**src/rtl/riscv_pkg.sv**
```systemverilog
// Shared RV32I encoding constants, request kind / ALU codes and error causes.
// The instruction decoder uses the same definitions.
package riscv_pkg;

    localparam logic [2:0] KIND_LW   = 3'd0;
    localparam logic [2:0] KIND_SW   = 3'd1;
    localparam logic [2:0] KIND_R    = 3'd2;
    localparam logic [2:0] KIND_BEQ  = 3'd3;
    localparam logic [2:0] KIND_IALU = 3'd4;
    localparam logic [2:0] KIND_JAL  = 3'd5;

    localparam logic [2:0] ALU_ADD = 3'b000;
    localparam logic [2:0] ALU_SUB = 3'b001;
    localparam logic [2:0] ALU_AND = 3'b010;
    localparam logic [2:0] ALU_OR  = 3'b011;
    localparam logic [2:0] ALU_SLT = 3'b101;

    localparam logic [6:0] OP_LOAD   = 7'b0000011;
    localparam logic [6:0] OP_STORE  = 7'b0100011;
    localparam logic [6:0] OP_BRANCH = 7'b1100011;
    localparam logic [6:0] OP_JAL    = 7'b1101111;
    localparam logic [6:0] OP_OP     = 7'b0110011;
    localparam logic [6:0] OP_OPIMM  = 7'b0010011;

    localparam logic [2:0] F3_ADD  = 3'b000;
    localparam logic [2:0] F3_SLT  = 3'b010;
    localparam logic [2:0] F3_OR   = 3'b110;
    localparam logic [2:0] F3_AND  = 3'b111;
    localparam logic [2:0] F3_WORD = 3'b010;
    localparam logic [2:0] F3_BEQ  = 3'b000;

    localparam logic [6:0] F7_ZERO = 7'b0000000;
    localparam logic [6:0] F7_SUB  = 7'b0100000;

    typedef enum logic [1:0] {
        ERR_NONE = 2'b00,
        ERR_KIND = 2'b01,
        ERR_ALU  = 2'b10,
        ERR_IMM  = 2'b11
    } err_e;

    function automatic logic imm_fits(input logic [31:0] imm, input int lo, input int hi);
        return ($signed(imm) >= lo) && ($signed(imm) <= hi);
    endfunction

endpackage

```
**src/rtl/instr_pack.sv**
```systemverilog
// Combinational RV32I field packing and legality check for one request.
// Cause priority: bad kind, then bad ALU code, then immediate range.
module instr_pack
    import riscv_pkg::*;
(
    input  logic [2:0]  kind,
    input  logic [2:0]  alu,
    input  logic [4:0]  rd,
    input  logic [4:0]  rs1,
    input  logic [4:0]  rs2,
    input  logic [31:0] imm,
    output logic [31:0] word,
    output logic        illegal,
    output logic [1:0]  cause
);

    logic [2:0] f3;
    logic [6:0] f7;
    logic       alu_ok;
    logic       imm_ok;
    err_e       cause_e;

    always_comb begin
        f3     = F3_ADD;
        f7     = F7_ZERO;
        alu_ok = 1'b1;
        case (alu)
            ALU_ADD: f3 = F3_ADD;
            ALU_SUB: begin
                f7     = F7_SUB;
                alu_ok = (kind != KIND_IALU);
            end
            ALU_AND: f3 = F3_AND;
            ALU_OR:  f3 = F3_OR;
            ALU_SLT: f3 = F3_SLT;
            default: alu_ok = 1'b0;
        endcase
    end

    always_comb begin
        word   = '0;
        imm_ok = 1'b1;
        case (kind)
            KIND_LW: begin
                word   = {imm[11:0], rs1, F3_WORD, rd, OP_LOAD};
                imm_ok = imm_fits(imm, -2048, 2047);
            end
            KIND_SW: begin
                word   = {imm[11:5], rs2, rs1, F3_WORD, imm[4:0], OP_STORE};
                imm_ok = imm_fits(imm, -2048, 2047);
            end
            KIND_R: word = {f7, rs2, rs1, f3, rd, OP_OP};
            KIND_BEQ: begin
                word   = {imm[12], imm[10:5], rs2, rs1, F3_BEQ, imm[4:1], imm[11], OP_BRANCH};
                imm_ok = imm_fits(imm, -4096, 4094) && !imm[0];
            end
            KIND_IALU: begin
                word   = {imm[11:0], rs1, f3, rd, OP_OPIMM};
                imm_ok = imm_fits(imm, -2048, 2047);
            end
            KIND_JAL: begin
                word   = {imm[20], imm[10:1], imm[11], imm[19:12], rd, OP_JAL};
                imm_ok = imm_fits(imm, -1048576, 1048574) && !imm[0];
            end
            default: word = '0;
        endcase
    end

    always_comb begin
        cause_e = ERR_NONE;
        if (kind > KIND_JAL)
            cause_e = ERR_KIND;
        else if ((kind == KIND_R || kind == KIND_IALU) && !alu_ok)
            cause_e = ERR_ALU;
        else if (!imm_ok)
            cause_e = ERR_IMM;
    end

    assign cause   = cause_e;
    assign illegal = (cause_e != ERR_NONE);

endmodule

```
**src/rtl/instr_encoder.sv**
```systemverilog
// Streams encoded RV32I words to instruction memory addresses through a single
// output register; tracks write pointer, emitted count and first error cause.
module instr_encoder
    import riscv_pkg::*;
(
    input  logic        clk,
    input  logic        rst_n,
    input  logic        in_valid,
    output logic        in_ready,
    input  logic [2:0]  in_kind,
    input  logic [2:0]  in_alu,
    input  logic [4:0]  in_rd,
    input  logic [4:0]  in_rs1,
    input  logic [4:0]  in_rs2,
    input  logic [31:0] in_imm,
    input  logic        base_load,
    input  logic [31:0] base_addr,
    output logic        out_valid,
    input  logic        out_ready,
    output logic [31:0] out_instr,
    output logic [31:0] out_addr,
    output logic        err,
    output logic [1:0]  err_code,
    output logic [15:0] count
);

    logic [31:0] word;
    logic        illegal;
    logic [1:0]  cause;
    logic [31:0] ptr;
    logic [31:0] ptr_use;
    logic        accept;
    logic        emit;

    instr_pack u_pack (
        .kind    (in_kind),
        .alu     (in_alu),
        .rd      (in_rd),
        .rs1     (in_rs1),
        .rs2     (in_rs2),
        .imm     (in_imm),
        .word    (word),
        .illegal (illegal),
        .cause   (cause)
    );

    assign in_ready = !out_valid || out_ready;
    assign accept   = in_valid && in_ready;
    assign emit     = accept && !illegal;
    // A base load in the same cycle as an accept places that word at base_addr.
    assign ptr_use  = base_load ? base_addr : ptr;

    always_ff @(posedge clk or negedge rst_n) begin
        if (!rst_n) begin
            out_valid <= 1'b0;
            out_instr <= '0;
            out_addr  <= '0;
            ptr       <= '0;
            err       <= 1'b0;
            err_code  <= ERR_NONE;
            count     <= '0;
        end else begin
            if (emit) begin
                out_valid <= 1'b1;
                out_instr <= word;
                out_addr  <= ptr_use;
                ptr       <= ptr_use + 32'd4;
                if (count != 16'hFFFF)
                    count <= count + 16'd1;
            end else begin
                if (base_load)
                    ptr <= base_addr;
                if (out_ready)
                    out_valid <= 1'b0;
            end
            if (accept && illegal) begin
                err <= 1'b1;
                if (!err)
                    err_code <= cause;
            end
        end
    end

endmodule

```
**config.mk**
```make
export PLATFORM = asap7
export DESIGN_NAME = instr_encoder
export DESIGN_NICKNAME = d
export VERILOG_FILES = /design/src/rtl/riscv_pkg.sv /design/src/rtl/instr_pack.sv /design/src/rtl/instr_encoder.sv
export SDC_FILE = /design/constraint.sdc
export NUM_CORES = 1
export LEC_CHECK = 0
export BUFFER_PORTS_ARGS = -buffer_cell BUFx4_ASAP7_75t_R
export CAP_MARGIN = 20
export CORE_MARGIN = 0.5
export CORE_UTILIZATION = 50
export CORNER = BC
export CTS_BUF_LIST = BUFx16f_ASAP7_75t_R
export DETAILED_ROUTE_END_ITERATION = 16
export PLACE_DENSITY_LB_ADDON = 0.08
export SETUP_SLACK_MARGIN = 10.0
export SYNTH_ARGS = -nofsm -noshare
export SYNTH_HDL_FRONTEND = slang
export SYNTH_SLANG_ARGS = --single-unit
export TNS_END_PERCENT = 1
```
**constraint.sdc**
```tcl
# times in ps, capacitances in fF
create_clock -name clk -period 400 [get_ports clk]
set_input_delay 80 -clock clk [delete_from_list [all_inputs] [get_ports clk]]
set_output_delay 80 -clock clk [all_outputs]
set_load 3 [all_outputs]
```
After elaboration in Yosys (flattened, before gate mapping)
Cells that the tools add are included.

storage, ports and cells
  bits in registers = 116
  input bits = 90
  output and inout port bits = 85
  word-level logic and storage cells = 63

cells by class
  add/sub/neg operators = 2
  $lt $le $gt $ge = 7
  equal/unequal tests = 11
  multiplexer cells = 12
  bitwise operators = 1
  reduce and logical (&&, ||, !) cells = 23

operator list
  operator                                                                  number
  32-bit one-hot mux with 6 select lines                                    1
  32-bit 2-to-1 mux                                                         2
  32-bit by 3-bit adder with 32-bit output (second input constant)          1
  32-bit by 12-bit >= comparator with 1-bit output (second input constant)  1
  32-bit by 13-bit >= comparator with 1-bit output (second input constant)  1
  32-bit by 21-bit >= comparator with 1-bit output (second input constant)  1
  32-bit by 12-bit <= comparator with 1-bit output (second input constant)  1
  32-bit by 13-bit <= comparator with 1-bit output (second input constant)  1
  32-bit by 21-bit <= comparator with 1-bit output (second input constant)  1
  16-bit by 1-bit adder with 16-bit output (second input constant)          1
  16-bit != test (second input constant)                                    1
  3-bit by 2-bit == test with 1-bit output (second input constant)          4
  3-bit == test (second input constant)                                     3
  1-bit logical AND                                                         9
  3-bit one-hot mux with 3 select lines                                     1
  3-bit by 1-bit == test with 1-bit output (second input constant)          2
  3-bit logical NOT                                                         2
  2-bit 2-to-1 mux                                                          3
  6-bit 2-to-1 mux                                                          1
  1-bit logical NOT                                                         4
  2-bit AND reduction                                                       2
  2-bit nonzero test                                                        2
  4-bit OR reduction                                                        1
  3-bit greater-than comparator (second input constant)                     1
  other kinds (7)                                                           9

Depth between registers and ports, before layout
Gate-level depths: netlist of run 1.

  depth in word-level cells = 11
  depth in mapped cells = 10
  gate-level depth less buffers = 8

Cells and area by module
From an unflattened synthesis of run 1, not the netlist that was laid out.

unflattened totals
  cell total of the unflattened synthesis = 716
  area, all modules = 98.575 um^2

modules (own cells, without submodules)
  module         instances  cells an instance  area each (um^2)  sequential area each (um^2)
  instr_encoder  1          608                87.684            43.973
  instr_pack     1          108                10.891            0.000

Worst setup path before layout of run 1
No wires, ideal clock.

  kind = input -> register
  from = in in_kind[2]
  to = reg out_addr[9]
  setup time = 14.7 ps
  data arrival time = 303.7 ps
  required time = 385.3 ps
  path slack = 81.6 ps
  stages on the path = 10
  path buffers = 3
  path through = BUFx2 > INVx1 > AND2x2 > NOR2x1 > OR4x1 > OA21x2 > NAND2x1 > BUFx2 > BUFx2 > OA21x2

between the ends
  word-level cells in the longest chain between the ends = 9
  elaborated cells on any way between the ends = 20
  those cells by class = order compare: 1; eq/ne: 6; mux: 5; reduce/logical: 8

ends and longest elaborated chain
  element                                                                                line                                RTL
  start, declared                                                                        instr_encoder.sv:10                 input logic [2:0] in_kind,
  3-bit by 1-bit == test with 1-bit output (tied with other cells)                       instr_pack.sv:43                    case (kind)
  3-bit OR reduction (no line) or 1-bit one-hot mux with 2 select lines (tied branches)  --
  1-bit one-hot mux with 3 select lines or 1-bit logical NOT (tied branches)             instr_pack.sv:43, instr_pack.sv:73
  2-bit 2-to-1 mux or 1-bit logical AND (tied branches)                                  instr_pack.sv:75, instr_pack.sv:73
  2-bit 2-to-1 mux                                                                       instr_pack.sv:73                    else if ((kind == KIND_R || kind == KIND_IALU) && !alu_ok)
  2-bit 2-to-1 mux *                                                                     instr_pack.sv:71                    if (kind > KIND_JAL)
  2-bit nonzero test *                                                                   instr_pack.sv:80                    assign illegal = (cause_e != ERR_NONE);
  1-bit logical NOT *                                                                    instr_encoder.sv:49                 assign emit = accept && !illegal;
  1-bit logical AND *                                                                    instr_encoder.sv:49
  end signal, assigned                                                                   instr_encoder.sv:66                 out_addr <= ptr_use;
  end, declared                                                                          instr_encoder.sv:21                 output logic [31:0] out_addr,

Mark *: on every way between the ends. The rest lies on a longest branch, timed or not.
A chain may end at the register's enable or synchronous reset.

Worst setup path in the final report of run 1
  from = reg count[0]
  to = reg count[11]

between the ends
  word-level cells in the longest chain between the ends = 2
  elaborated cells on any way between the ends = 3
  those cells by class = add/sub: 1; eq/ne: 1; reduce/logical: 1

ends and longest elaborated chain
  element                                                                                           line                 RTL
  start, declared                                                                                   instr_encoder.sv:24  output logic [15:0] count
  start signal, assigned                                                                            instr_encoder.sv:69  count <= count + 16'd1;
  parallel branches: the longest is 2 deep, another holds 16-bit by 1-bit adder with 16-bit output  --

Several ways; the timed one is not identified.

==> results by group, run 1 <==
Clock network
  – Cts repair resizes: 0
  – Clock buffer depth: 2
  – Clk slew on worst S/H paths: 9 ps
  – Setup Fix Bufs, Post-CTS: 0
  – CTS tree: done
  – CTS H-Tree Depth: 4
  – # hold bufs at CTS: 0
  – Num CTS Buffers: 17
  – Clock insertion delay at the later pin of the skew report: 46 ps
  – CTS Root Cell: BUFx16f
  – CTS Sinks: 114

Placement
  – Dpl hpwl: 1410 um
  – Gp weighted congestion: 0.565
  – I/O Buffers: 174

Route
  – M3 wire len: 936 um
  – Via/cell ratio: 6.67
  – ANT nets after route: 0
  – First-pass DRT Iterations: 4
  – M4 wire len: 217 um
  – Post-Route WL: 1910 um
  – WL per Instance: 1.86 um
  – Wl on M2: 687 um
  – DR DRC count: 0
  – Initial DRC Count: 195
  – DR vias: 6859

STA
  – Minimum clock period: 348 ps
  – Worst-margin pin slew: 303 ps
  – Final Hold Fails: 0
  – Setup_tns: 0 ps
  – Max Slew Vio Count: 0
  – Layout Skew: 4.16 ps
  – Hold Worst Slack: 40.0 ps
  – Fmax: 2880 MHz
  – Setup repair after global routing missed its margin: false
  – Final setup vio count: 0
  – Slew margin rel.: 0.0541
  – Period Utilization, post-route: 0.869

Yosys
  – Simple-gate area share of the yosys netlist: 0.205
  – Syn_area_per_cell: 0.142 sq um
  – Largest family of logic cells by synthesized area: simple AND/OR/NAND/NOR gates
  – Syn Std Cell Area: 90.3 sq um
  – XOR/XNOR Fraction of Synth Area: 0.0737
  – Synth area leader: DFFASRHQNx1
  – Yosys reg bits: 114
  – Largest cells by area after synthesis: DFFASRHQNx1, AND3x1, OA21x2
  – Synth unique cells: 32
  – Post-synthesis compound-gate area fraction: 0.167
  – Sequential share of the synthesized area: 0.479
  – Synth cell count leaders: DFFASRHQNx1, INVx1, AND3x1
  – Adder-cell share of the synthesized area: 0
  – Asr flop ratio synth: 1.00
  – Share of the synthesized area in the top cell type: 0.479
  – Post-Synthesis Cells: 635
  – Main flop type after synthesis: DFFASRHQNx1
  – Ys Warns: 1
  – Most frequent cell after synthesis: DFFASRHQNx1

Final layout
  – Area growth, synth to finish: 33.7%
  – Nets: 1009
  – ANT cells: 0
  – Share of layout cells above drive strength 1: 0.359
  – Share of the core filled with cells: 0.681

Worst setup path
  – Critical path type: register to register
  – Crit-path slowest cell: DFFASRHQNx1
  – Crit path depth: 7
  – Startpoint Class: register
  – FF-to-FF setup slack: 52 ps
  – CP Data Arrival Time: 377 ps
  – Worst path required time: 430 ps
  – CP peak stage delay: 54 ps
  – Critical path cell sequence: OR5x1, OR4x1, OR5x1, OR5x1, NAND3x1, OR5x1, XNOR2x2
  – CP dominant cell by count: OR5x1
  – CP Capture Type: register
  – Worst reg2reg path depth: 7
  – Delay-heaviest family, CP: simple AND/OR/NAND/NOR gates
  – Number of buffers and inverters on the critical path: 0
  – CP max FO: 14

Power and ir drop
  – Leakage: 66.5 nW
  – Cell area power density: 13300 mW/mm^2
  – Max VDD drop: 4.29 mV

Global routing
  – Total track usage: 0.116
  – First-pass GRT wire length: 3140 um
  – GR Overflow Total: 0
  – Number of global-route vias before repair: 6776
  – Largest net degree at the start of global routing: 115

Floorplan
  – DIE WIDTH: 14.4 um
  – Core ar.: 177 sq um
  – Row cnt: 49
  – I/O pin total: 175
  – Die extent in y: 14.4 um
  – Die ar.: 208 sq um
  – Initial Util: 0.509

Job
  – Number of max-cap violations: 0

Worst hold path
  – Hold Path Class: register to register
  – Hold path cells: 1

Outcome
  – Status: completed
state kept, by name, summed over array words and instances, names as in the netlist:
signal and flops:
ptr 32, out_instr 30, err 1, out_addr 32, err_code 2, count 16
out_valid 1
stage by stage:
step	total power, W	cell area (sq um)	instances	worst slack [ps]
final	0.00161	121	1028	52.4
after detailed placement	0.00101	114	998	33.4
after floorplan	0.000815	95.2	748	81.6
after global placement	0.00101	114	998	38.6
after global routing	0.00165	121	1028	43.0
after CTS	0.00161	121	1028	53.4
layer usage:
metal | global-route usage | share of wire | vias up
M3 | 0.232 | 0.49 | 478
M6 | 0 | 0 | 0
M2 | 0.262 | 0.36 | 3711
M5 | 0.0352 | 0.035 | 2
M7 | 0 | 0 | -
M1 | - | - | 2566
M4 | 0.0451 | 0.11 | 102
area by class of cell:
class | count | area [sq um]
clock buffer | 17 | 5.45
clock inverter | 13 | 0.744
fill | 986 | 56.5
inverter | 99 | 4.34
multi-input combinational | 388 | 40.3
sequential | 114 | 43.2
tap | 98 | 2.86
tie | 114 | 4.99
timing repair buffer | 185 | 18.8
final timing paths:
path / from / endpoint
min in group asynchronous: rst_n / out_addr[13]
worst min register to register: err_code[1] / err_code[1]
max in group asynchronous: rst_n / count[12]
worst min-delay path: err_code[1] / err_code[1]
worst max-delay path: count[0] / count[11]
worst max register to register: count[0] / count[11]
cells by family (layout without fill, tap and decap cells):
| family | count (synthesis) | in the layout |
|---|---|---|
| and+or+nand+nor | 201 | 201 |
| AOI/OAI and AO/OA | 146 | 146 |
| buffers and inverters | 132 | 314 |
| DFF | 114 | 114 |
| xor gates and xnor gates | 41 | 41 |
| other | 1 | 114 |
where the power goes:
part	switching [W]	internal [W]	leakage, nW
registers	0.0000392	0.000481	13.5
clock network	0.000207	0.000396	5.95
logic	0.000234	0.000250	47.1
placed cells by master, fill, tap and decap left out, drive strengths merged:
cell,count
AND2,18
AND3,64
AND4,18
AND5,1
AO21,57
AO22,1
AO221,12
AO32,3
AO33,1
AOI21,7
BUF,202
DFFASRHQN,114
INV,112
NAND2,52
NAND3,1
NOR2,15
NOR3,2
OA21,49
OA211,6
OAI21,9
OAI22,1
OR2,5
OR3,9
OR4,11
OR5,5
TIEHI,114
XNOR2,20
XOR2,21
Power figures use the tool's default switching activity.
==> run 2, diff against run 1 <==
--- a/config.mk
+++ b/config.mk
@@ -14,4 +14,5 @@
 export DETAILED_ROUTE_END_ITERATION = 16
 export PLACE_DENSITY_LB_ADDON = 0.08
+export REMOVE_ABC_BUFFERS = 1
 export SETUP_SLACK_MARGIN = 10.0
 export SYNTH_ARGS = -nofsm -noshare
==> constraint.sdc (replaced) <==
# times in ps, capacitances in fF
create_clock -name clk -period 400 [get_ports clk]
set_input_delay 20 -clock clk [delete_from_list [all_inputs] [get_ports clk]]
set_output_delay 20 -clock clk [all_outputs]
set_load 3 [all_outputs]
==> results by group, run 2 (synthesis gave the netlist of run 1 again) <==
Route
  – First-pass DRT Iterations: 4
  – DR vias: 6955
  – Via/cell ratio: 6.74
  – ANT nets after route: 0
  – Initial DRC Count: 138
  – Post-Route WL: 1930 um
  – WL per Instance: 1.87 um
  – DR DRC count: 0

Floorplan
  – Initial Util: 0.509
  – Die extent in y: 14.4 um
  – I/O pin total: 175
  – Core ar.: 177 sq um
  – Die ar.: 208 sq um
  – DIE WIDTH: 14.4 um
  – Row cnt: 49

Worst setup path
  – Startpoint Class: register
  – Critical path type: register to register
  – CP max FO: 14
  – CP Capture Type: register
  – CP Data Arrival Time: 377 ps
  – Worst path required time: 430 ps

Clock network
  – CTS tree: done
  – Clk slew on worst S/H paths: 9 ps
  – Clock insertion delay at the later pin of the skew report: 47 ps
  – Num CTS Buffers: 17
  – Setup Fix Bufs, Post-CTS: 0
  – # hold bufs at CTS: 7
  – CTS H-Tree Depth: 4
  – Clock buffer depth: 2
  – CTS Sinks: 114
  – Cts repair resizes: 0
  – CTS Root Cell: BUFx16f

Final layout
  – Regs by FF count: out_addr (32), ptr (32), out_instr (30)
  – Most frequent cells in the layout: BUFx4, DFFASRHQNx1, TIEHIx1
  – Multi-input combinational cell area: 40.3 sq um
  – Nets: 1013
  – FF+latch area: 43.2 sq um
  – Design Area, Final: 121 sq um
  – Share of layout cells above drive strength 1: 0.364
  – Most common cell after layout, fill and taps aside: BUFx4
  – Area growth, synth to finish: 34.1%
  – ANT cells: 0
  – Filler cells: 963

Power and ir drop
  – Design Power: 0.00162 W
  – Cell area power density: 13400 mW/mm^2
  – Leakage: 66.7 nW
  – Max VDD drop: 4.52 mV

Global routing
  – Total track usage: 0.115
  – Largest net degree at the start of global routing: 115
  – First-pass GRT wire length: 3120 um
  – Number of global-route vias before repair: 6782
  – GR Overflow Total: 0

Worst hold path
  – Hold Path Class: input port to async pin

STA
  – Final setup vio count: 0
  – Setup repair after global routing missed its margin: false
  – Setup_tns: 0 ps
  – PnR worst setup slack: 52.6 ps
  – Minimum clock period: 347 ps
  – Worst-margin pin slew: 278 ps
  – Slew margin rel.: 0.132
  – Final Hold Fails: 3
  – Hold Worst Slack: -3.00 ps
  – Layout Skew: 4.24 ps
  – Period Utilization, post-route: 0.868
  – Fmax: 2880 MHz
  – Max Slew Vio Count: 0

Placement
  – Pre-CTS setup slack: 61.1 ps
  – Gp weighted congestion: 0.545
  – Dpl hpwl: 1410 um
  – Area post-placement: 114 sq um
  – I/O Buffers: 174

Outcome
  – Failing checks: negative hold slack
  – Status: finished with violations

Job
  – Number of max-cap violations: 0
## run 2: changes by cell type in the layout (fill, tap and decap cells not counted), sizes merged
cell / change
BUF: +4
## run 2: path summary, 6_finish.rpt
kind,cells past startpoint,slack [ps],end,start
worst max register to register,7,53,count[11],count[0]
min in group clk,3,2,out_instr[27],in_imm[7]
max in group asynchronous,1,320,out_instr[18],rst_n
worst min-delay path,1,-3,out_addr[3],rst_n
worst max-delay path,7,53,count[11],count[0]
worst min register to register,1,40,out_instr[11],out_instr[11]
## run 2: per-layer routing
metal,vias up,wire length [um],GRT usage
M1,2577,-,-
M2,3788,662,0.252
M3,479,968,0.235
M4,111,219,0.0440
M5,0,78,0.0381
M6,0,0,0
M7,-,0,0
## run 2: worst max-delay path: stages (launching register included)
cell         delay [ps]
DFFASRHQNx1          56
OR5x1                47
OR4x1                40
OR5x1                47
OR5x1                38
NAND3x1              45
OR5x1                33
XNOR2x2              22
## run 2: metrics by stage
stage,utilization,std cells
after floorplan,-,715
after global placement,0.644,995
after detailed placement,0.644,995
after CTS,0.683,1032
after global routing,0.683,1032
final,0.683,1032
## run 2: area by class of cell
| cell class | count | share of cell area |
|---|---|---|
| clock buffers | 17 | 0.0451 |
| clock inverters | 13 | 0.00735 |
| inverters | 99 | 0.0359 |
| multi-input cells | 388 | 0.333 |
| flip-flops and latches | 114 | 0.357 |
| well taps | 98 | 0.0236 |
| tie cells | 114 | 0.0412 |
| repair buffers | 189 | 0.157 |
## run 2: power by group
| group | internal, W | switching (W) |
|---|---|---|
| clock network | 0.000400 | 0.000214 |
| registers | 0.000481 | 0.0000395 |
| logic | 0.000250 | 0.000234 |
==> run 3, diff against run 2 <==
Settings changed: CORE_ASPECT_RATIO set to 0.6.
==> results by group, run 3 (synthesis gave the netlist of run 1 again) <==
Job
  – Number of max-cap violations: 0

Placement
  – Pre-CTS setup slack: 63.7 ps
  – I/O Buffers: 174
  – Gp weighted congestion: 0.554
  – Dpl hpwl: 1460 um
  – Post-Place Cells: 972

Route
  – Via/cell ratio: 7.04
  – ANT nets after route: 0
  – WL per Instance: 1.98 um
  – Initial DRC Count: 183
  – DR vias: 7121
  – Post-Route WL: 2000 um
  – DR DRC count: 0
  – First-pass DRT Iterations: 4

Worst setup path
  – Crit. Startpoint: count[0]
  – Worst path required time: 430 ps
  – Worst reg2reg path startpoint: count[0]
  – CP Data Arrival Time: 373 ps
  – CP Capture Type: register
  – Worst reg2reg path depth: 7
  – CP max FO: 14
  – Startpoint Class: register
  – Crit path to: count[11]
  – Critical path type: register to register
  – FF-to-FF End: count[11]
  – FF-to-FF setup slack: 57 ps

Clock network
  – CTS H-Tree Depth: 4
  – CTS Root Cell: BUFx16f
  – Clk slew on worst S/H paths: 9 ps
  – CTS Sinks: 114
  – Num CTS Buffers: 17
  – CTS tree: done
  – Cts repair resizes: 0
  – Clock buffer depth: 2
  – Clock insertion delay at the later pin of the skew report: 48 ps

Floorplan
  – Row cnt: 38
  – Core ar.: 177 sq um
  – Die ar.: 209 sq um
  – DIE WIDTH: 18.3 um
  – I/O pin total: 175
  – Die extent in y: 11.4 um
  – Initial Util: 0.509

STA
  – Final Hold Fails: 3
  – Setup repair after global routing missed its margin: false
  – Max Slew Vio Count: 45
  – Final setup vio count: 0
  – Period Utilization, post-route: 0.858
  – Minimum clock period: 343 ps
  – Slew margin rel.: -0.114
  – Fmax: 2910 MHz
  – Setup_tns: 0 ps
  – Hold Worst Slack: -4.36 ps
  – Worst-margin pin slew: 357 ps
  – PnR worst setup slack: 56.8 ps
  – Layout Skew: 6.95 ps

Final layout
  – Area growth, synth to finish: 34.0%
  – Post-Layout Cell Count: 1011
  – Nets: 1012
  – Most common cell after layout, fill and taps aside: BUFx4
  – Regs by FF count: out_addr (32), ptr (32), out_instr (30)
  – Filler cells: 916
  – Most frequent cells in the layout: BUFx4, DFFASRHQNx1, TIEHIx1
  – Share of the core filled with cells: 0.682
  – ANT cells: 0
  – Share of layout cells above drive strength 1: 0.366

Global routing
  – M3 Usage GRT: 0.206
  – M4 GRT Util: 0.0433
  – First-pass GRT wire length: 3210 um
  – Number of global-route vias before repair: 6613
  – Total track usage: 0.118
  – GR M2 Demand/Resource: 0.305
  – GR Overflow Total: 0
  – Most Crowded Layer GR: M2
  – Largest net degree at the start of global routing: 115

Power and ir drop
  – Design Power: 0.00166 W
  – Leakage: 67.0 nW
  – Max VDD drop: 5.81 mV
  – Cell area power density: 13700 mW/mm^2

Outcome
  – Failing checks: negative hold slack, max-slew violations
  – Status: finished with violations

Worst hold path
  – Hold Path Class: input port to async pin
[run 3: cell type report]
cell class	count	area [sq um]	share of cell area
clock buffer	17	5.45	0.0451
timing repair buffer	188	18.9	0.157
inverter	99	4.34	0.0359
multi-input combinational	388	40.3	0.333
tie	114	4.99	0.0412
clock inverter	15	1.52	0.0125
tap	76	2.22	0.0183
sequential	114	43.2	0.357
[run 3: worst min path at each step]
stage / endpoint / depth (start not counted)
after CTS: out_instr[25] / 3
after floorplan: count[0] / 0
after global placement: err_code[1] / 1
after detailed placement: err_code[1] / 1
final: out_addr[10] / 2
after global routing: out_instr[25] / 3
[run 3: report_power, final]
group | internal (W) | leakage [nW] | switching (W)
combinational | 0.000250 | 47.0 | 0.000237
clock | 0.000409 | 6.52 | 0.000240
sequential | 0.000481 | 13.5 | 0.0000399
total | 0.00114 | 67.0 | 0.000517
[run 3: layer usage]
layer	routed length [um]	vias to the layer above	share of wire
M6	0	0	0
M2	803	3870	0.40
M3	886	546	0.44
M4	231	128	0.12
M5	80	0	0.040
M1	-	2577	-
M7	0	-	0
[run 3: timing repair]
action                    4_1_cts  5_1_grt
hold endpoints to repair        6        4
hold buffers                    6        1
setup buffers                   0        0
[run 3: critical path, stage by stage (launching register included)]
cell and delay (ps):
DFFASRHQNx1 55, OR5x1 46, OR4x1 40, OR5x1 47, OR5x1 38, NAND3x1 45
OR5x1 33, XNOR2x2 21
[run 3: per-stage QoR]
step	hold WS, ps	cell area [sq um]
2_1_floorplan	3.10	92.7
3_3_place_gp	39.1	113
3_5_place_dp	39.3	113
4_1_cts	0.603	121
5_1_grt	0.0790	121
6_report	-4.36	121
